This run uses the IHP SG13G2 PDK with a modified .lib file. The gates' delay, capacitance and power values were changed, so the results differ from those of the original IHP SG13G2. The other PDK files (.lef, .gds, wire RC) are unchanged.

===== config.mk =====
export PLATFORM = ihp-sg13g2
export DESIGN_NAME = aes_cbc_pkcs7_pad
export DESIGN_NICKNAME = d
export VERILOG_FILES = /design/src/rtl/aes_cbc_pkcs7_pad.sv
export SDC_FILE = /design/constraint.sdc
export NUM_CORES = 1
export LEC_CHECK = 0
export BUFFER_PORTS_ARGS = -buffer_cell sg13g2_buf_2
export CAP_MARGIN = 20
export CORE_MARGIN = 22
export CORE_UTILIZATION = 48
export CTS_BUF_LIST = sg13g2_buf_8
export CTS_CLUSTER_DIAMETER = 200
export DETAILED_ROUTE_END_ITERATION = 16
export GPL_ROUTABILITY_DRIVEN = 0
export LIB_FILES = /design/modified/sg13g2_stdcell_typ_1p20V_25C.lib
export PLACE_DENSITY = 0.88
export REMOVE_ABC_BUFFERS = 1
export SETUP_SLACK_MARGIN = 0.2
export SLEW_MARGIN = 20
export SYNTH_ARGS = -nofsm -noshare
export SYNTH_HDL_FRONTEND = slang
export SYNTH_SLANG_ARGS = --single-unit

===== constraint.sdc =====
create_clock -name Clk -period 1.6 [get_ports Clk]
set_input_delay 0.4 -clock Clk [delete_from_list [all_inputs] [get_ports Clk]]
set_output_delay 0.4 -clock Clk [all_outputs]
set_load 0.02 [all_outputs]

===== src/rtl/aes_cbc_pkcs7_pad.sv =====
// rtl/aes_cbc_pkcs7_pad.sv - AXI-Stream PKCS#7 padding front end for aes256_cbc_comb
module aes_cbc_pkcs7_pad #(
  parameter int AXIS_WIDTH = 64
) (
  input  logic                    Clk,
  input  logic                    Rst,
  input  logic [AXIS_WIDTH-1:0]   S_axis_tdata,
  input  logic [AXIS_WIDTH/8-1:0] S_axis_tkeep,
  input  logic                    S_axis_tvalid,
  output logic                    S_axis_tready,
  input  logic                    S_axis_tlast,
  input  logic                    S_axis_tuser,
  output logic [AXIS_WIDTH-1:0]   M_axis_tdata,
  output logic [AXIS_WIDTH/8-1:0] M_axis_tkeep,
  output logic                    M_axis_tvalid,
  input  logic                    M_axis_tready,
  output logic                    M_axis_tlast,
  output logic                    M_axis_tuser,
  output logic                    Align_err
);

  localparam int BYTES     = AXIS_WIDTH / 8;
  localparam int HDR_WORDS = 384 / AXIS_WIDTH;
  localparam int HCW       = $clog2(HDR_WORDS);
  localparam logic [4:0]     BYTES5   = 5'(BYTES);
  localparam logic [HCW-1:0] HDR_LAST = HCW'(HDR_WORDS - 1);

  typedef enum logic [1:0] {ST_HDR, ST_PAY, ST_PAD} state_t;

  state_t         state, state_nxt;
  logic [HCW-1:0] hdr_cnt, hdr_cnt_nxt;
  logic [3:0]     byte_cnt, byte_cnt_nxt;
  logic [4:0]     pad_val, pad_val_nxt;
  logic           mode, mode_nxt;

  logic                  load_en, accept;
  logic [4:0]            n, sum5, full5, pad_p;
  logic                  blk_done, enc_last_done, run;
  logic                  emit, beat_last, beat_user, beat_err;
  logic [AXIS_WIDTH-1:0] beat_data;

  assign load_en       = ~M_axis_tvalid | M_axis_tready;
  assign S_axis_tready = ~Rst & load_en & (state != ST_PAD);
  assign accept        = S_axis_tvalid & S_axis_tready;

  // n = run length of valid lanes starting at lane 0; lanes above the first hole are ignored
  always_comb begin
    n   = '0;
    run = 1'b1;
    for (int i = 0; i < BYTES; i++) begin
      if (run && S_axis_tkeep[i]) n = n + 5'd1;
      else                        run = 1'b0;
    end
  end

  assign sum5     = {1'b0, byte_cnt} + n;
  assign pad_p    = 5'd16 - {1'b0, sum5[3:0]};
  assign full5    = {1'b0, byte_cnt} + BYTES5;
  assign blk_done = (full5[3:0] == 4'd0);
  // a beat with n==0 carries the start of a fresh pad block, so it may close that block itself
  assign enc_last_done = blk_done & ((pad_p != 5'd16) | (n == 5'd0));

  always_ff @(posedge Clk or posedge Rst) begin
    if (Rst) begin
      state    <= ST_HDR;
      hdr_cnt  <= '0;
      byte_cnt <= '0;
      pad_val  <= '0;
      mode     <= 1'b0;
    end else begin
      state    <= state_nxt;
      hdr_cnt  <= hdr_cnt_nxt;
      byte_cnt <= byte_cnt_nxt;
      pad_val  <= pad_val_nxt;
      mode     <= mode_nxt;
    end
  end

  always_comb begin
    state_nxt    = state;
    hdr_cnt_nxt  = hdr_cnt;
    byte_cnt_nxt = byte_cnt;
    pad_val_nxt  = pad_val;
    mode_nxt     = mode;
    case (state)
      ST_HDR: if (accept) begin
        if (hdr_cnt == '0) mode_nxt = S_axis_tuser;
        if (hdr_cnt == HDR_LAST) begin
          hdr_cnt_nxt  = '0;
          byte_cnt_nxt = '0;
          state_nxt    = ST_PAY;
        end else begin
          hdr_cnt_nxt = hdr_cnt + 1'b1;
        end
      end
      ST_PAY: if (accept) begin
        byte_cnt_nxt = full5[3:0];
        if (S_axis_tlast) begin
          if (!mode || enc_last_done) begin
            state_nxt = ST_HDR;
          end else begin
            state_nxt   = ST_PAD;
            pad_val_nxt = pad_p;
          end
        end
      end
      ST_PAD: if (load_en) begin
        byte_cnt_nxt = full5[3:0];
        if (blk_done) state_nxt = ST_HDR;
      end
      default: state_nxt = ST_HDR;
    endcase
  end

  always_comb begin
    emit      = 1'b0;
    beat_data = S_axis_tdata;
    beat_last = 1'b0;
    beat_user = mode;
    beat_err  = 1'b0;
    case (state)
      ST_HDR: begin
        emit      = accept;
        beat_user = (hdr_cnt == '0) ? S_axis_tuser : mode;
      end
      ST_PAY: begin
        emit      = accept;
        beat_last = S_axis_tlast;
        if (S_axis_tlast) begin
          if (mode) begin
            for (int i = 0; i < BYTES; i++)
              if (5'(i) >= n) beat_data[8*i +: 8] = {3'b000, pad_p};
            beat_last = enc_last_done;
          end else begin
            beat_err = (sum5[3:0] != 4'd0) | (n != BYTES5);
          end
        end
      end
      ST_PAD: begin
        emit      = load_en;
        beat_data = {BYTES{3'b000, pad_val}};
        beat_last = blk_done;
      end
      default: emit = 1'b0;
    endcase
  end

  always_ff @(posedge Clk or posedge Rst) begin
    if (Rst) begin
      M_axis_tvalid <= 1'b0;
      M_axis_tdata  <= '0;
      M_axis_tkeep  <= '0;
      M_axis_tlast  <= 1'b0;
      M_axis_tuser  <= 1'b0;
      Align_err     <= 1'b0;
    end else begin
      Align_err <= emit & beat_err;
      if (load_en) begin
        M_axis_tvalid <= emit;
        if (emit) begin
          M_axis_tdata <= beat_data;
          M_axis_tkeep <= '1;
          M_axis_tlast <= beat_last;
          M_axis_tuser <= beat_user;
        end
      end
    end
  end

endmodule


===== ihp-sg13g2_excerpts/config.mk =====
# Some lines of ihp-sg13g2/config.mk
# The design's config.mk overrides what is set with ?=.
export DONT_USE_CELLS += \
sg13g2_lgcp_1 \
sg13g2_sighold \
sg13g2_slgcp_1 \
sg13g2_dfrbp_2
export CORE_MARGIN ?= 17.5
export PLACE_DENSITY ?= 0.65
export MIN_ROUTING_LAYER    ?= Metal2
export MAX_ROUTING_LAYER    ?= Metal5

===== ihp-sg13g2_excerpts/tech.lef =====
# Some lines of ihp-sg13g2/lef/sg13g2_tech.lef
LAYER Metal2
  TYPE ROUTING ;
  DIRECTION VERTICAL ;
  PITCH 0.48 ;
  WIDTH 0.20 ;
END Metal2
LAYER Metal3
  TYPE ROUTING ;
  DIRECTION HORIZONTAL ;
  PITCH 0.42 ;
  WIDTH 0.20 ;
END Metal3
LAYER Metal4
  TYPE ROUTING ;
  DIRECTION VERTICAL ;
  PITCH 0.48 ;
  WIDTH 0.20 ;
END Metal4
LAYER Metal5
  TYPE ROUTING ;
  DIRECTION HORIZONTAL ;
  PITCH 0.42 ;
  WIDTH 0.20 ;
END Metal5
# Some lines of ihp-sg13g2/lef/sg13g2_stdcell.lef
SITE CoreSite
  CLASS CORE ;
  SIZE 0.48 BY 3.78 ;
END CoreSite

===== ihp-sg13g2_excerpts/setRC.tcl =====
# Some lines of ihp-sg13g2/setRC.tcl
# Resistance in kohm and capacitance in pF, per um of wire. Final timing uses extracted values instead.
set_layer_rc -layer Metal2 -resistance 2.53519E-03 -capacitance 1.69121E-04
set_layer_rc -layer Metal3 -resistance 1.54329E-03 -capacitance 1.82832E-04
set_layer_rc -layer Metal4 -resistance 6.31424E-04 -capacitance 1.66454E-04
set_layer_rc -layer Metal5 -resistance 6.84051E-04 -capacitance 8.57431E-05
set_wire_rc -signal -resistance 2.07259E-03 -capacitance 1.73072E-04
set_wire_rc -clock -resistance 2.48603E-03 -capacitance 1.44812E-04

===== ihp-sg13g2_excerpts/modified/cells.lib =====
/* Modified .lib (not the original IHP SG13G2 values) */
/* Excerpt of the modified library that the flow read. It holds, for a selection of cell families,
   the type with the most instances after synthesis (run 1). Some cells of the worst setup path
   after synthesis (run 1) are included. Delay tables are given for some arcs of that path, cut to
   the rows and columns near its slews and loads. Where several tables fit an arc's edges, the
   slowest sets its delay; tables that set no delay on this path are left out. The other tables are
   samples, cut to their first index points. Other cells, attributes and tables are omitted. */
/* /design/modified/sg13g2_stdcell_typ_1p20V_25C.lib (modified) */
library (sg13g2_stdcell_typ_1p20V_25C) {
  delay_model : table_lookup;
  capacitive_load_unit (1,pf);
  leakage_power_unit : "1pW";
  time_unit : "1ns";
  voltage_unit : "1V";
  nom_voltage : 1.2;
  power_lut_template (POWER_7x7ds1) {
    variable_1 : input_transition_time;
    variable_2 : total_output_net_capacitance;
  }
  lu_table_template (TIMING_DELAY_7x7ds1) {
    variable_1 : input_net_transition;
    variable_2 : total_output_net_capacitance;
  }
  power_lut_template (passive_POWER_7x1ds1) {
    variable_1 : input_transition_time;
  }
  cell (sg13g2_a21oi_1) {
    area : 9.072;
    cell_leakage_power : 243.836;
    pin (Y) {
      direction : "output";
      function : "!((A1*A2)+B1)";
      internal_power () {
        related_pin : "B1";
        rise_power (POWER_7x7ds1) {
          index_1 ("0.0186, 0.0966");
          index_2 ("0.001, 0.0234, 0.039");
          values ( \
            "0.00231502, 0.00277691, 0.0027343", \
            "0.00225366, 0.00252001, 0.00256959" \
          );
        }
      }
    }
    pin (A1) {
      direction : "input";
      capacitance : 0.00319476;
      rise_capacitance : 0.00316508;
      fall_capacitance : 0.00322444;
    }
    pin (A2) {
      direction : "input";
      capacitance : 0.00323246;
      rise_capacitance : 0.00328157;
      fall_capacitance : 0.00318335;
    }
    pin (B1) {
      direction : "input";
      capacitance : 0.00305099;
      rise_capacitance : 0.00312573;
      fall_capacitance : 0.00297626;
    }
  }
  cell (sg13g2_a22oi_1) {
    area : 10.8486;
    pin (Y) {
      direction : "output";
      function : "!((A1*A2)+(B1*B2))";
      timing () {
        related_pin : "B1";
        timing_sense : negative_unate;
        timing_type : combinational;
        when : "(A1 * !A2)";
        cell_fall (TIMING_DELAY_7x7ds1) {
          index_1 ("0.0186, 0.0966, 0.174");
          index_2 ("0.001, 0.0234");
          values ( \
            "0.0306458, 0.103368", \
            "0.0507576, 0.132425", \
            "0.0629847, 0.157058" \
          );
        }
      }
    }
    pin (A1) {
      direction : "input";
      capacitance : 0.00328983;
      rise_capacitance : 0.0032654;
      fall_capacitance : 0.00331425;
    }
    pin (A2) {
      direction : "input";
      capacitance : 0.00328143;
      rise_capacitance : 0.00333588;
      fall_capacitance : 0.00322699;
    }
    pin (B1) {
      direction : "input";
      capacitance : 0.00322014;
      rise_capacitance : 0.00336555;
      fall_capacitance : 0.00307474;
    }
    pin (B2) {
      direction : "input";
      capacitance : 0.00319631;
      rise_capacitance : 0.00326352;
      fall_capacitance : 0.00312912;
    }
  }
  cell (sg13g2_and2_1) {
    area : 9.072;
    cell_leakage_power : 304.118;
    pin (X) {
      direction : "output";
      function : "(A*B)";
      timing () {
        related_pin : "A";
        timing_sense : positive_unate;
        timing_type : combinational;
        cell_rise (TIMING_DELAY_7x7ds1) {
          index_1 ("0.0186, 0.0966");
          index_2 ("0.001, 0.0234");
          values ( \
            "0.0510491, 0.104013", \
            "0.0758351, 0.129549" \
          );
        }
      }
    }
    pin (A) {
      direction : "input";
      capacitance : 0.00244086;
      rise_capacitance : 0.0024426;
      fall_capacitance : 0.00243911;
    }
    pin (B) {
      direction : "input";
      capacitance : 0.00243468;
      rise_capacitance : 0.00248592;
      fall_capacitance : 0.00238343;
    }
  }
  cell (sg13g2_buf_1) {
    area : 7.2576;
    cell_leakage_power : 158.856;
    pin (X) {
      direction : "output";
      function : "A";
      timing () {
        related_pin : "A";
        timing_sense : positive_unate;
        timing_type : combinational;
        cell_rise (TIMING_DELAY_7x7ds1) {
          index_1 ("0.0186, 0.0966, 0.174");
          index_2 ("0.001, 0.0234");
          values ( \
            "0.0352876, 0.0818736", \
            "0.0589118, 0.105952", \
            "0.0736895, 0.121253" \
          );
        }
      }
    }
    pin (A) {
      direction : "input";
      capacitance : 0.00169754;
      rise_capacitance : 0.00171955;
      fall_capacitance : 0.00167554;
    }
  }
  cell (sg13g2_dfrbpq_1) {
    area : 48.9888;
    cell_leakage_power : 883.193;
    pin (Q) {
      direction : "output";
      function : "IQ";
      timing () {
        related_pin : "CLK";
        timing_sense : non_unate;
        timing_type : rising_edge;
        cell_rise (TIMING_DELAY_7x7ds1) {
          index_1 ("0.0186, 0.0966, 0.174");
          index_2 ("0.001, 0.0234, 0.039");
          values ( \
            "0.112545, 0.15952, 0.190708", \
            "0.139596, 0.186985, 0.218256", \
            "0.158077, 0.20538, 0.236643" \
          );
        }
      }
    }
    pin (CLK) {
      direction : "input";
      capacitance : 0.00204956;
      rise_capacitance : 0.00219732;
      fall_capacitance : 0.00187718;
      internal_power () {
        rise_power (passive_POWER_7x1ds1) {
          index_1 ("0.0186, 0.0966");
          values ( \
            "0.0152446, 0.0147115" \
          );
        }
      }
    }
    pin (D) {
      direction : "input";
      capacitance : 0.00105052;
      rise_capacitance : 0.00104305;
      fall_capacitance : 0.00105799;
    }
    pin (RESET_B) {
      direction : "input";
      capacitance : 0.00376413;
      rise_capacitance : 0.00377148;
      fall_capacitance : 0.003758;
    }
    ff (IQ,IQN) {
      clear : "RESET_B'";
      clocked_on : "CLK";
      next_state : "D";
    }
  }
  cell (sg13g2_inv_1) {
    area : 5.4432;
    cell_leakage_power : 142.387;
    pin (Y) {
      direction : "output";
      function : "!(A)";
      timing () {
        related_pin : "A";
        timing_sense : negative_unate;
        timing_type : combinational;
        cell_rise (TIMING_DELAY_7x7ds1) {
          index_1 ("0.0186, 0.0966");
          index_2 ("0.108, 0.18, 0.3");
          values ( \
            "0.229612, 0.373085, 0.611634", \
            "0.261683, 0.405755, 0.643832" \
          );
        }
      }
      internal_power () {
        related_pin : "A";
        rise_power (POWER_7x7ds1) {
          index_1 ("0.0186, 0.0966, 0.174");
          index_2 ("0.001, 0.0234");
          values ( \
            "0.00174613, 0.00224541", \
            "0.00174561, 0.00196748", \
            "0.00195661, 0.00190342" \
          );
        }
      }
    }
    pin (A) {
      direction : "input";
      capacitance : 0.0026954;
      rise_capacitance : 0.00274405;
      fall_capacitance : 0.00264677;
    }
  }
  cell (sg13g2_mux2_1) {
    area : 18.144;
    cell_leakage_power : 305.46;
    pin (X) {
      direction : "output";
      function : "(!S*A0)+(S*A1)";
      timing () {
        related_pin : "A0";
        timing_sense : positive_unate;
        timing_type : combinational;
        cell_rise (TIMING_DELAY_7x7ds1) {
          index_1 ("0.0186, 0.0966");
          index_2 ("0.001, 0.0234");
          values ( \
            "0.074652, 0.141382", \
            "0.108209, 0.175254" \
          );
        }
      }
    }
    pin (A0) {
      direction : "input";
      capacitance : 0.00291958;
      rise_capacitance : 0.00296416;
      fall_capacitance : 0.00287498;
    }
    pin (A1) {
      direction : "input";
      capacitance : 0.00302884;
      rise_capacitance : 0.00307325;
      fall_capacitance : 0.00298444;
    }
    pin (S) {
      direction : "input";
      capacitance : 0.00530283;
      rise_capacitance : 0.00535142;
      fall_capacitance : 0.00525423;
    }
  }
  cell (sg13g2_nand2_1) {
    area : 7.2576;
    cell_leakage_power : 126.743;
    pin (Y) {
      direction : "output";
      function : "!(A*B)";
    }
    pin (A) {
      direction : "input";
      capacitance : 0.00297251;
      rise_capacitance : 0.00301547;
      fall_capacitance : 0.00292955;
    }
    pin (B) {
      direction : "input";
      capacitance : 0.00306746;
      rise_capacitance : 0.00318891;
      fall_capacitance : 0.00294601;
    }
  }
  cell (sg13g2_nand3b_1) {
    area : 12.7008;
    pin (Y) {
      direction : "output";
      function : "!(!A_N*B*C)";
      timing () {
        related_pin : "C";
        timing_sense : negative_unate;
        timing_type : combinational;
        cell_fall (TIMING_DELAY_7x7ds1) {
          index_1 ("0.6408, 1.263, 2.5074");
          index_2 ("0.001, 0.0234");
          values ( \
            "0.149806, 0.357555", \
            "0.186353, 0.468805", \
            "0.242441, 0.627497" \
          );
        }
      }
    }
    pin (A_N) {
      direction : "input";
      capacitance : 0.00228924;
      rise_capacitance : 0.0023201;
      fall_capacitance : 0.00225837;
    }
    pin (B) {
      direction : "input";
      capacitance : 0.00306228;
      rise_capacitance : 0.00317115;
      fall_capacitance : 0.0029534;
    }
    pin (C) {
      direction : "input";
      capacitance : 0.00307954;
      rise_capacitance : 0.00320448;
      fall_capacitance : 0.00295459;
    }
  }
  cell (sg13g2_nor2_1) {
    area : 7.2576;
    cell_leakage_power : 90.3866;
    pin (Y) {
      direction : "output";
      function : "!(A+B)";
      timing () {
        related_pin : "A";
        timing_sense : negative_unate;
        timing_type : combinational;
        cell_rise (TIMING_DELAY_7x7ds1) {
          index_1 ("0.0186, 0.0966, 0.174");
          index_2 ("0.001, 0.0234, 0.039");
          values ( \
            "0.030622, 0.126229, 0.191768", \
            "0.0478957, 0.148949, 0.214708", \
            "0.0572816, 0.168773, 0.235371" \
          );
        }
      }
    }
    pin (A) {
      direction : "input";
      capacitance : 0.0022197;
      rise_capacitance : 0.00219889;
      fall_capacitance : 0.0022405;
    }
    pin (B) {
      direction : "input";
      capacitance : 0.00213091;
      rise_capacitance : 0.00218472;
      fall_capacitance : 0.0020771;
    }
  }
  cell (sg13g2_o21ai_1) {
    area : 9.072;
    cell_leakage_power : 214.022;
    pin (Y) {
      direction : "output";
      function : "!((A1+A2)*B1)";
      timing () {
        related_pin : "B1";
        timing_sense : negative_unate;
        timing_type : combinational;
        when : "(!A1 * A2)";
        cell_rise (TIMING_DELAY_7x7ds1) {
          index_1 ("0.0186, 0.0966");
          index_2 ("0.001, 0.0234, 0.039");
          values ( \
            "0.0309293, 0.122558, 0.184258", \
            "0.0589906, 0.173762, 0.236804" \
          );
        }
      }
    }
    pin (A1) {
      direction : "input";
      capacitance : 0.00330412;
      rise_capacitance : 0.0033949;
      fall_capacitance : 0.00321334;
    }
    pin (A2) {
      direction : "input";
      capacitance : 0.00327379;
      rise_capacitance : 0.00345699;
      fall_capacitance : 0.00309059;
    }
    pin (B1) {
      direction : "input";
      capacitance : 0.00314544;
      rise_capacitance : 0.00323363;
      fall_capacitance : 0.00305725;
    }
  }
  cell (sg13g2_or2_1) {
    area : 9.072;
    cell_leakage_power : 153.959;
    pin (X) {
      direction : "output";
      function : "(A+B)";
      timing () {
        related_pin : "A";
        timing_sense : positive_unate;
        timing_type : combinational;
        cell_rise (TIMING_DELAY_7x7ds1) {
          index_1 ("0.0186, 0.0966, 0.174");
          index_2 ("0.001, 0.0234");
          values ( \
            "0.0400204, 0.0868621", \
            "0.0664066, 0.11362", \
            "0.0834229, 0.131253" \
          );
        }
      }
    }
    pin (A) {
      direction : "input";
      capacitance : 0.00224656;
      rise_capacitance : 0.00223796;
      fall_capacitance : 0.00225515;
    }
    pin (B) {
      direction : "input";
      capacitance : 0.00209038;
      rise_capacitance : 0.00213755;
      fall_capacitance : 0.0020432;
    }
  }
  cell (sg13g2_xnor2_1) {
    area : 14.5152;
    cell_leakage_power : 424.592;
    pin (Y) {
      direction : "output";
      function : "!(A^B)";
      timing () {
        related_pin : "A";
        timing_sense : non_unate;
        timing_type : combinational;
        cell_rise (TIMING_DELAY_7x7ds1) {
          index_1 ("0.0186, 0.0966");
          index_2 ("0.001, 0.0234");
          values ( \
            "0.056028, 0.192007", \
            "0.0843959, 0.22514" \
          );
        }
      }
    }
    pin (A) {
      direction : "input";
      capacitance : 0.0047223;
      rise_capacitance : 0.00475018;
      fall_capacitance : 0.00469442;
    }
    pin (B) {
      direction : "input";
      capacitance : 0.00427418;
      rise_capacitance : 0.00429207;
      fall_capacitance : 0.00425629;
    }
  }
}

Results with the modified .lib:
## The excerpt's cells in the synthesized netlist (run 1)

Cells by type:

| cell | count | area (sq um) |
|---|---|---|
| dfrbpq_1 | 81 | 3968.1 |
| inv_1 | 76 | 413.7 |
| a21oi_1 | 58 | 526.2 |
| a22oi_1 | 50 | 542.4 |
| nand2_1 | 40 | 290.3 |
| o21ai_1 | 28 | 254.0 |
| buf_1 | 28 | 203.2 |
| nor2_1 | 24 | 174.2 |
| and2_1 | 11 | 99.8 |
| mux2_1 | 10 | 181.4 |
| nand3b_1 | 5 | 63.5 |
| or2_1 | 5 | 45.4 |
| xnor2_1 | 2 | 29.0 |
| types not in the excerpt (16) | 95 | 1115.9 |
| total | 513 | 7907.1 |

## Cell delays on the worst setup path before layout (run 1)

Ideal clock, no wire load.

- Path type: input port to flip-flop
- Arrival at the input port: 0.4000 ns

Arc by arc:

| cell | arc | edges | input slew (ns) | load capacitance (pF) | cell delay (ns) | output arrival (ns) |
|---|---|---|---|---|---|---|
| inv_1 | A->Y | fall->rise | 0.0000 | 0.3110 | 0.6258 | 1.0258 |
| nand3b_1 | C->Y | rise->fall | 0.9041 | 0.0047 | 0.2052 | 1.2309 |
| buf_1 | A->X | fall->fall | 0.1470 | 0.0288 | 0.1194 | 1.3503 |
| o21ai_1 | B1->Y | fall->rise | 0.0690 | 0.0017 | 0.0525 | 1.4028 |
| buf_1 | A->X | rise->rise | 0.0734 | 0.0202 | 0.0921 | 1.4949 |
| a22oi_1 | B1->Y | rise->fall | 0.0650 | 0.0011 | 0.0428 | 1.5377 |

- Data arrival time: 1.5377 ns
- Required time: 1.5109 ns
- Slack: -0.0268 ns

Results with the modified .lib:
==> reports/metrics.yaml, run 1 <==
synth:
  yosysTopAreaCellShare: 0.502
  synth_warnings: 1
  synth_most_common_cell: "dfrbpq_1"
  synthDistinctLibCells: 29
  ys_top_cells_by_count: "81 x dfrbpq_1, 76 x inv_1, 58 x a21oi_1, 50 x a22oi_1, 40 x nand2_1"
  synthTopCellsByArea: "dfrbpq_1 50%, a22oi_1 6.9%, a21oi_1 6.7%"
  syn_area_mm2: 0.00791
  synth-seq-cells: 81
  synth_largest_area_cell: "dfrbpq_1"
  syn_area_per_cell_um2: 15.4
  ys.flop_type: "dfrbpq_1"
  synthCells: 513
  seq_area_frac_synth: 0.502
die:
  dieArea_mm2: 0.0297
  initial_core_util: 0.495
  row_count: 33
  tap_cells: 0
  die_width_um: 172
  core_mm2: 0.0160
  fp.dieH_um: 172
  io_pins: 155
placed_design:
  preCtsSetupSlack_ps: 261
  portBuffers: 154
  hpwl_mm: 17.5
clock_tree:
  clk_latency_ps: 140
  cts_tree: "built"
  cts_sinks: 81
  cts_inserted_buffers: 17
  path_clk_slew_ps: 20
  hold_buffers: 0
  htree_levels: 4
  post_cts_resized: 0
  cts_setup_buffers: 0
  clockBufferDepth: 2
  clock-root-buffer: "buf_8"
global_route:
  grt_usage: 0.0955
  grt_pass1_vias: 4392
  antenna_found_initial: 0
  grt_overflow_total: 0
  grt_max_degree: 17
  grt_pass1_wl_mm: 31.0
sta:
  setup_viol: 0
  slew_headroom: 0.850
  drv_slew: 0
  worstMarginPinSlew_ps: 375
  fin_ws_ps: 362
  hold_viol_final: 0
  fanout_violations: 1
  fin_setup_tns_ps: 0
  holdWs_ps: 199
  min_period_ps: 1240
  skew_ps: 3.74
  rsz0062_at_grt: "false"
  max_freq_ghz: 0.808
  timing.final.crit_share: 0.774
route:
  vias: 4395
  wl_per_cell_um: 30.1
  postRouteAntennaNets: 0
  drcViolationCount: 0
  viasPerCell: 6.24
  drtIter0Drc: 372
  wirelength_mm: 21.2
  firstDrtPassIters: 5
worst_setup_path:
  cp_slowest_cell: "nand4_1"
  cp-start-kind: "primary input"
  setup.worst_path.end_class: "register"
  path_class: "in -> reg"
  worstPathRequired_ps: 1640
  worstPathArrival_ps: 1280
  r2r_cells: 6
  crit_start: "S_axis_tkeep[0]"
  max_stage_delay_ps: 230
  worstPathCellList: "buf_2, buf_1, and2_1, nand4_1, a21oi_1, nand2_1, a22oi_1"
  r2r_setup_slack_ps: 400
  rr_endpoint: "M_axis_tdata[10]$_DFFE_PP0P_"
  crit_family: "simple AND/OR/NAND/NOR gates"
  cp_num_buf_inv: 2
  path_max_fanout: 8
  rr_startpoint: "state[1]$_DFFE_PP0P_"
worst_hold_path:
  holdCritPathClass: "reg -> reg"
  hold-path-endpoint: "M_axis_tdata[16]$_DFFE_PP0P_"
  hold_start: "M_axis_tdata[16]$_DFFE_PP0P_"
  whs_path_depth: 2
cells_and_area:
  n_antenna_cell: 0
  fin_nets: 769
  area_delta_synth_final_pct: 22.6
  drive_gt1_frac: 0.246
power:
  powerDensity_mw_per_mm2: 946
  total_leakage_power_nw: 831
  ir_drop_mv: 15.0
run_status:
  outcome: "complete, but fails checks"
  violations: "fanout limit"
job:
  cap_violations: 0
## metal layers
metal | track usage | routed length [um] | up-vias
Metal1 | - | - | 2171
Metal2 | 0.236 | 10300 | 2006
Metal3 | 0.150 | 9670 | 214
Metal4 | 0.00674 | 1220 | 4
Metal5 | 0 | 18 | -
## power by group
| group | internal, mW | switching (mW) |
|---|---|---|
| registers | 5.14 | 0.267 |
| clock network | 0.911 | 0.480 |
| logic | 1.04 | 1.33 |
| total | 7.10 | 2.08 |
## layout by cell type, fill, tap and decap left out, types with 4 or more instances in the layout
master	count
a221oi_1	17
or2_1	5
a21o_1	9
a21oi_1	58
buf_2	155
inv_1	91
nand3b_1	5
mux2_1	10
nor2_1	24
and2_1	11
o21ai_1	28
dfrbpq_1	81
buf_8	17
buf_1	51
nand3_1	13
nor3_1	10
nand2b_1	13
nor2b_1	4
nand2_1	40
a22oi_1	50
## final cells by class
class                           count  area, um^2
Fill cell                         850        6290
Sequential cell                    81        3970
Multi-Input combinational cell    309        3060
Inverter                           76         414
Clock buffer                       17         401
Clock inverter                     15        81.6
Timing Repair Buffer              206        1780
## stage by stage
stage | instance area, um^2 | utilization | cells | power, mW
5_1_grt | 9700 | 0.607 | 704 | 9.53
3_3_place_gp | 9220 | 0.576 | 672 | 7.70
3_5_place_dp | 9220 | 0.576 | 672 | 7.79
2_1_floorplan | 7440 | - | 466 | 6.74
6_report | 9700 | 0.607 | 704 | 9.18
4_1_cts | 9700 | 0.607 | 704 | 9.20
## how the worst max path moves through the flow
stage	endpoint	slack [ps]	depth (start not counted)
floorplan	byte_cnt[3]$_DFFE_PP0P_	-390	5
global placement	M_axis_tdata[59]$_DFFE_PP0P_	320	8
detailed placement	M_axis_tdata[42]$_DFFE_PP0P_	260	7
CTS	M_axis_tdata[40]$_DFFE_PP0P_	390	7
global route	M_axis_tdata[46]$_DFFE_PP0P_	260	7
finish	M_axis_tdata[40]$_DFFE_PP0P_	360	7
## worst min-delay path: stages (launching register included)
cell and delay, ps:
dfrbpq_1 120, inv_1 20, a21oi_1 30
## cell families after synthesis
logic type,Yosys count,synth area share
compound gates,162,0.213
xor+xnor,3,0.00551
buf+inv,123,0.112
flops,81,0.502
mux,10,0.0229
simple gates,134,0.145
## registers in the layout, summed over array words and instances, names as in the netlist
register	count
M_axis_tdata	64
pad_val	5
hdr_cnt	3
state	2
Align_err	1
M_axis_tkeep	1
M_axis_tlast	1
M_axis_tuser	1
M_axis_tvalid	1
byte_cnt	1
mode	1
No activity file was read; power rests on OpenSTA's default activity.
==> run 2, diff against run 1 <==
ABC_AREA = 1   (was unset)
CORE_UTILIZATION = 49   (was 48)
PLACE_DENSITY = 0.89   (was 0.88)
clock period = 1 ns   (was 1.6 ns; I/O delays follow)
Results with the modified .lib:
==> run 2 against run 1 <==
The flow finishes with violations (fanout limit, setup timing). Register-to-register slack worse by 440 ps. Worst setup slack worse by 540 ps. Combinational power increased to 2.8 times the previous value. Cell area increased by 25%. Non-clock buffer count up 126. Count of clock-buffer cells in the layout stayed put. Flip-flop and latch count stayed put. Clock skew up 2.7 ps.
==> reports/metrics.yaml, run 2 <==
die:
  tap_cells: 0  # unchanged
  initial_core_util: 0.499  # was 0.495
  core_mm2: 0.0168  # was 0.0160 mm^2
  dieArea_mm2: 0.0305  # was 0.0297 mm^2
  fp.dieH_um: 175  # was 172 um
  row_count: 34  # was 33
  io_pins: 155  # unchanged
  die_width_um: 175  # was 172 um
power:
  powerDensity_mw_per_mm2: 1480  # was 946 mW/mm^2
  total_leakage_power_nw: 687  # was 831 nW
  ir_drop_mv: 17.0  # was 15.0 mV
clock_tree:
  path_clk_slew_ps: 20  # about the same
  clock-root-buffer: "buf_8"  # unchanged
  htree_levels: 4  # unchanged
  cts_sinks: 81  # unchanged
  hold_buffers: 0  # unchanged
  cts_inserted_buffers: 17  # unchanged
  cts_tree: "built"  # unchanged
  clk_latency_ps: 140  # about the same
  clockBufferDepth: 2  # unchanged
sta:
  timing.final.crit_share: 1.18
  max_freq_ghz: 0.849
  min_period_ps: 1180
  drv_slew: 0  # unchanged
  hold_viol_final: 0  # unchanged
  setup_viol: 39  # was 0
  slew_headroom: 0.915  # was 0.850
  fanout_violations: 1  # unchanged
  fin_setup_tns_ps: -4310  # was 0 ps
  fin_ws_ps: -178  # was 362 ps
  worstMarginPinSlew_ps: 214  # was 375 ps
  skew_ps: 6.40  # was 3.74 ps
  rsz0062_at_grt: "true"  # was false
placed_design:
  preCtsSetupSlack_ps: -146  # was 261 ps
  hpwl_mm: 17.8  # was 17.5 mm
  portBuffers: 154  # unchanged
  place_area_mm2: 0.0104  # was 0.00922 mm^2
cells_and_area:
  area_delta_synth_final_pct: 45.3  # was 22.6%
  final_area_mm2: 0.0122  # was 0.00970 mm^2
  regMostFlops: "M_axis_tdata"  # unchanged
  fin_nets: 1020  # was 769
  drive_gt1_frac: 0.400  # was 0.246
  nFillCells: 725  # was 850
  final_common_cell: "buf_2"  # unchanged
  reg_top3: "M_axis_tdata: 64 flops, pad_val: 5 flops, hdr_cnt: 3 flops"  # unchanged
  n_antenna_cell: 0  # unchanged
  most-common-layout-cells: "199 x buf_2, 124 x inv_1, 110 x buf_1, 79 x dfrbpq_1, 73 x nor2_1"  # was 155 x buf_2, 91 x inv_1, 81 x dfrbpq_1, 58 x a21oi_1, 51 x buf_1
  largest_register_ffs: 64  # unchanged
synth:
  synth-seq-cells: 81  # unchanged
  synthTopCellsByArea: "dfrbpq_1 47%, nor2_1 11%, a21oi_1 8.2%"  # was dfrbpq_1 50%, a22oi_1 6.9%, a21oi_1 6.7%
  synth_largest_area_cell: "dfrbpq_1"  # unchanged
  synthCells: 620  # was 513
  yosysTopAreaCellShare: 0.474  # was 0.502
  synthDistinctLibCells: 25  # was 29
  ys_top_cells_by_count: "126 x nor2_1, 123 x inv_1, 81 x dfrbpq_1, 76 x a21oi_1, 73 x nor2b_1"  # was 81 x dfrbpq_1, 76 x inv_1, 58 x a21oi_1, 50 x a22oi_1, 40 x nand2_1
  synth_warnings: 1  # unchanged
  synth_most_common_cell: "nor2_1"  # was dfrbpq_1
  syn_area_mm2: 0.00837  # was 0.00791 mm^2
  syn_area_per_cell_um2: 13.5  # was 15.4 um^2
  ys.flop_type: "dfrbpq_1"  # unchanged
  seq_area_frac_synth: 0.474  # was 0.502
global_route:
  grt_pass1_vias: 5146  # was 4,392
  grt_overflow_total: 0  # unchanged
  grt_max_degree: 17  # unchanged
  grt_usage: 0.103  # was 0.0955
  antenna_found_initial: 0  # unchanged
  grt_pass1_wl_mm: 35.1  # was 31.0 mm
worst_setup_path:
  cp-start-kind: "primary input"  # unchanged
  worstPathRequired_ps: 1060  # was 1640 ps
  path_class: "in -> reg"  # unchanged
  setup.worst_path.end_class: "register"  # unchanged
  worstPathArrival_ps: 1230  # was 1280 ps
  path_max_fanout: 3  # was 8
route:
  drcViolationCount: 0  # unchanged
  wl_per_cell_um: 28.8  # was 30.1 um
  drtIter0Drc: 523  # was 372
  firstDrtPassIters: 5  # unchanged
  vias: 5806  # was 4,395
  postRouteAntennaNets: 0  # unchanged
  wirelength_mm: 27.5  # was 21.2 mm
  viasPerCell: 6.08  # was 6.24
worst_hold_path:
  holdCritPathClass: "reg -> reg"  # unchanged
run_status:
  violations: "fanout limit, setup timing"  # was fanout limit
  outcome: "complete, but fails checks"  # unchanged
job:
  cap_violations: 0  # unchanged
run 2: final timing paths:
path | from | end | slack, ps | cells past startpoint
max reg2reg | mode$_DFFE_PP0P_ | M_axis_tdata[20]$_DFFE_PP0P_ | -40 | 12
min | M_axis_tdata[1]$_DFFE_PP0P_ | M_axis_tdata[1]$_DFFE_PP0P_ | 200 | 2
max | S_axis_tkeep[0] | M_axis_tdata[50]$_DFFE_PP0P_ | -180 | 19
max in group asynchronous | Rst | M_axis_tdata[48]$_DFFE_PP0P_ | 410 | 4
min in group asynchronous | Rst | M_axis_tvalid$_DFFE_PP0P_ | 320 | 2
min reg2reg | M_axis_tdata[1]$_DFFE_PP0P_ | M_axis_tdata[1]$_DFFE_PP0P_ | 200 | 2
run 2: where the power goes:
| group | switching [mW] | internal, mW |
|---|---|---|
| combinational | 3.32 | 3.26 |
| clock | 0.808 | 1.46 |
| sequential | 0.493 | 8.68 |
run 2: repair_timing:
action                                  4_1_cts  5_1_grt
endpoints found under the setup margin       71       75
pin swaps                                    15       34
setup buffers                                36       29
gates resized for setup                      83       97
run 2: kinds of logic after synthesis:
kind of cell              after synthesis  share of synthesized area
and+or+nand+nor                       260                      0.269
buffers and inverters                 156                      0.111
AOI/OAI and AO/OA                     122                      0.144
DFF                                    81                      0.474
xor gates and xnor gates                1                    0.00173
run 2: cell type report:
cell class / count / area [um^2] / share of cell area
Multi-Input combinational cell: 383 / 3850 / 0.317
Sequential cell: 81 / 3970 / 0.327
Inverter: 127 / 731 / 0.0601
Clock buffer: 17 / 401 / 0.0330
Clock inverter: 15 / 81.6 / 0.00671
Timing Repair Buffer: 332 / 3120 / 0.257
run 2: stage by stage:
stage	total power, mW	util	hold slack [ps]	std cells
after global routing	18.7	0.725	216	955
final	18.0	0.725	199	955
after detailed placement	14.7	0.619	196	858
after global placement	14.5	0.619	192	858
after CTS	17.3	0.685	199	926
after floorplan	12.4	-	180	591
run 2: per-layer routing:
metal | wire, um | global-route usage
Metal2 | 12600 | 0.258
Metal3 | 10800 | 0.156
Metal4 | 4000 | 0.0113
Metal5 | 76 | 0
run 2: critical path, cell delays in order:
cell and delay [ps]:
buf_16 40, nand2_2 60, buf_1 60, buf_1 50, buf_1 40, buf_2 50
buf_8 50, buf_8 50, nor2_2 50, nor2_2 40, a21oi_2 110, nor2_2 50
buf_2 60, nor3_2 70, buf_1 60, nor2b_1 20, nor2b_1 40, nor2b_1 30
nor2b_1 30
==> run 3, diff against run 2 <==
GPL_ROUTABILITY_DRIVEN = unset   (was 0)
PLACE_DENSITY = unset   (was 0.89)
PLACE_DENSITY_LB_ADDON = 0.08   (was unset)
Results with the modified .lib:
==> run 3 against run 2 <==
The run still ends with fanout limit, setup timing unresolved. Via count decreased by 12%. Maximum frequency is 14% higher. Register-to-register slack better by 120 ps. Power decreased by 0.16%. Critical endpoint is now M_axis_tdata[11]$_DFFE_PP0P_. Sequential power is 0.4% lower. Combinational power barely moved. Sequential share of layout area is 0.12 points lower. Global-route usage decreased by 0.28 points. Routed wire length is 13% lower.
==> reports/metrics.yaml, run 3 (synthesis gave the netlist of run 2 again) <==
run_status:
  outcome: "complete, but fails checks"  # unchanged
  violations: "fanout limit, setup timing"  # unchanged
die:
  die_width_um: 175  # unchanged
  initial_core_util: 0.499  # unchanged
  core_mm2: 0.0168  # unchanged
  dieArea_mm2: 0.0305  # unchanged
  tap_cells: 0  # unchanged
  io_pins: 155  # unchanged
  row_count: 34  # unchanged
  fp.dieH_um: 175  # unchanged
cells_and_area:
  area_delta_synth_final_pct: 45.8  # was 45.3%
  regMostFlops: "M_axis_tdata"  # unchanged
  fin_nets: 1003  # was 1,020
  largest_register_ffs: 64  # unchanged
  most-common-layout-cells: "190 x buf_2, 124 x inv_1, 102 x buf_1, 79 x dfrbpq_1, 79 x nor2_2"  # was 199 x buf_2, 124 x inv_1, 110 x buf_1, 79 x dfrbpq_1, 73 x nor2_1
  fin_util: 0.727  # was 0.725
  nFillCells: 784  # was 725
  reg_top3: "M_axis_tdata: 64 flops, pad_val: 5 flops, hdr_cnt: 3 flops"  # unchanged
  final_area_mm2: 0.0122  # about the same
  final_common_cell: "buf_2"  # unchanged
  drive_gt1_frac: 0.401  # was 0.400
  fin_cells: 938  # was 955
  n_antenna_cell: 0  # unchanged
power:
  powerDensity_mw_per_mm2: 1470  # was 1480 mW/mm^2
  ir_drop_mv: 12.3  # was 17.0 mV
  total_leakage_power_nw: 664  # was 687 nW
  power_mw: 18.0  # about the same
placed_design:
  preCtsSetupSlack_ps: -118  # was -146 ps
  dp.cells: 867  # was 858
  hpwl_mm: 18.3  # was 17.8 mm
  portBuffers: 154  # unchanged
  gp_congestion: 0.597
  place_area_mm2: 0.0105  # was 0.0104 mm^2
global_route:
  grt_pass1_wl_mm: 34.6  # was 35.1 mm
  grt_overflow_total: 0  # unchanged
  grt_usage: 0.100  # was 0.103
  grt_max_degree: 17  # unchanged
  antenna_found_initial: 0  # unchanged
  grt_pass1_vias: 5090  # was 5,146
clock_tree:
  clockBufferDepth: 2  # unchanged
  clk_latency_ps: 140  # about the same
  path_clk_slew_ps: 20  # about the same
  cts_sinks: 81  # unchanged
  cts_tree: "built"  # unchanged
  htree_levels: 4  # unchanged
  cts_inserted_buffers: 17  # unchanged
  clock-root-buffer: "buf_8"  # unchanged
worst_setup_path:
  worstPathArrival_ps: 1090  # was 1230 ps
  path_max_fanout: 3  # unchanged
  worstPathRequired_ps: 1060  # about the same
  cp_slowest_cell: "nor4_2"  # was a21oi_2
  path_class: "in -> reg"  # unchanged
  crit_path_frequent_cell: "nor2_2"
  setup.worst_path.end_class: "register"  # unchanged
  r2r_cells: 12  # unchanged
  max_stage_delay_ps: 100  # was 110 ps
  cp-start-kind: "primary input"  # unchanged
  worstPathCellList: "buf_16, nand2_2, nor4_2, nand2_2, buf_1, nor4_2, nor2_2, buf_1, nor3_2, nor2_2, buf_8, nor2_2, nor2_2, nor2b_1, nor2_2"  # was buf_16, nand2_2, buf_1, buf_1, buf_1, buf_2, buf_8, buf_8, nor2_2, nor2_2, a21oi_2, nor2_2, buf_2, nor3_2, buf_1, nor2b_1, nor2b_1, nor2b_1, nor2b_1
sta:
  setup_viol: 12  # was 39
  rsz0062_at_grt: "true"  # unchanged
  fanout_violations: 1  # unchanged
  min_period_ps: 1030  # was 1180 ps
  worstMarginPinSlew_ps: 322  # was 214 ps
  holdWs_ps: 203  # was 199 ps
  slew_headroom: 0.871  # was 0.915
  max_freq_ghz: 0.967  # was 0.849 GHz
  drv_slew: 0  # unchanged
  timing.final.crit_share: 1.03  # was 1.18
  fin_ws_ps: -34.3  # was -178 ps
  skew_ps: 4.15  # was 6.40 ps
  fin_setup_tns_ps: -182  # was -4310 ps
  hold_viol_final: 0  # unchanged
route:
  vias: 5132  # was 5,806
  drcViolationCount: 0  # unchanged
  drtIter0Drc: 246  # was 523
  postRouteAntennaNets: 0  # unchanged
  wl_per_cell_um: 25.4  # was 28.8 um
  viasPerCell: 5.47  # was 6.08
  firstDrtPassIters: 4  # was 5
  wirelength_mm: 23.8  # was 27.5 mm
worst_hold_path:
  whs_path_depth: 2  # unchanged
  holdCritPathClass: "reg -> reg"  # unchanged
job:
  cap_violations: 0  # unchanged
## run 3: cell types whose count changed in the layout (fill, tap and decap cells not counted), moves of 2 or more
cell,delta
buf_2,-9
buf_16,+5
a21oi_2,+2
nor2b_1,+5
buf_4,-5
a21oi_1,-2
nor2_1,-8
nor3_1,+2
nor3_2,-2
buf_1,-8
nor2b_2,-5
inv_2,-2
nor2_2,+8
## run 3: cell type report
class / instances / area, um^2 / share of cell area
Sequential cell: 81 / 3970 / 0.325
Inverter: 127 / 746 / 0.0611
Timing Repair Buffer: 315 / 3140 / 0.257
Clock inverter: 15 / 81.6 / 0.00669
Multi-Input combinational cell: 383 / 3870 / 0.317
Clock buffer: 17 / 401 / 0.0329
## run 3: worst paths after layout
path                                                  start                           end  slack [ps]
max in group asynchronous                               Rst  M_axis_tdata[30]$_DFFE_PP0P_         340
worst min-delay path            M_axis_tdata[1]$_DFFE_PP0P_   M_axis_tdata[1]$_DFFE_PP0P_         200
worst max register to register    M_axis_tvalid$_DFFE_PP0P_  M_axis_tdata[27]$_DFFE_PP0P_          80
worst max-delay path                        S_axis_tkeep[0]  M_axis_tdata[11]$_DFFE_PP0P_         -30
worst min register to register  M_axis_tdata[1]$_DFFE_PP0P_   M_axis_tdata[1]$_DFFE_PP0P_         200
min in group asynchronous                               Rst       byte_cnt[3]$_DFFE_PP0P_         480
## run 3: layer usage
metal	routed length [um]	part of all wire	track usage	up-vias
Metal3	10200	0.43	0.157	179
Metal1	-	-	-	2624
Metal2	12500	0.53	0.256	2327
Metal5	18	0.00076	0	-
Metal4	1080	0.046	0	2
## run 3: what timing repair did
action,4_1_cts,5_1_grt
pin swaps,11,45
endpoints found under the setup margin,74,78
gates cloned,0,0
setup buffers,16,23
hold buffers,0,0
gates resized for setup,73,111
## run 3: critical path, delay by kind of cell
family,cells,cell delay [ps]
buffers and inverters,4,200
and+or+nand+nor,11,630
## run 3: report_power, final
part / total [mW] / internal [mW] / switching (mW)
sequential: 9.14 / 8.68 / 0.458
combinational: 6.60 / 3.45 / 3.14
clock: 2.25 / 1.46 / 0.794
total: 18.0 / 13.6 / 4.40
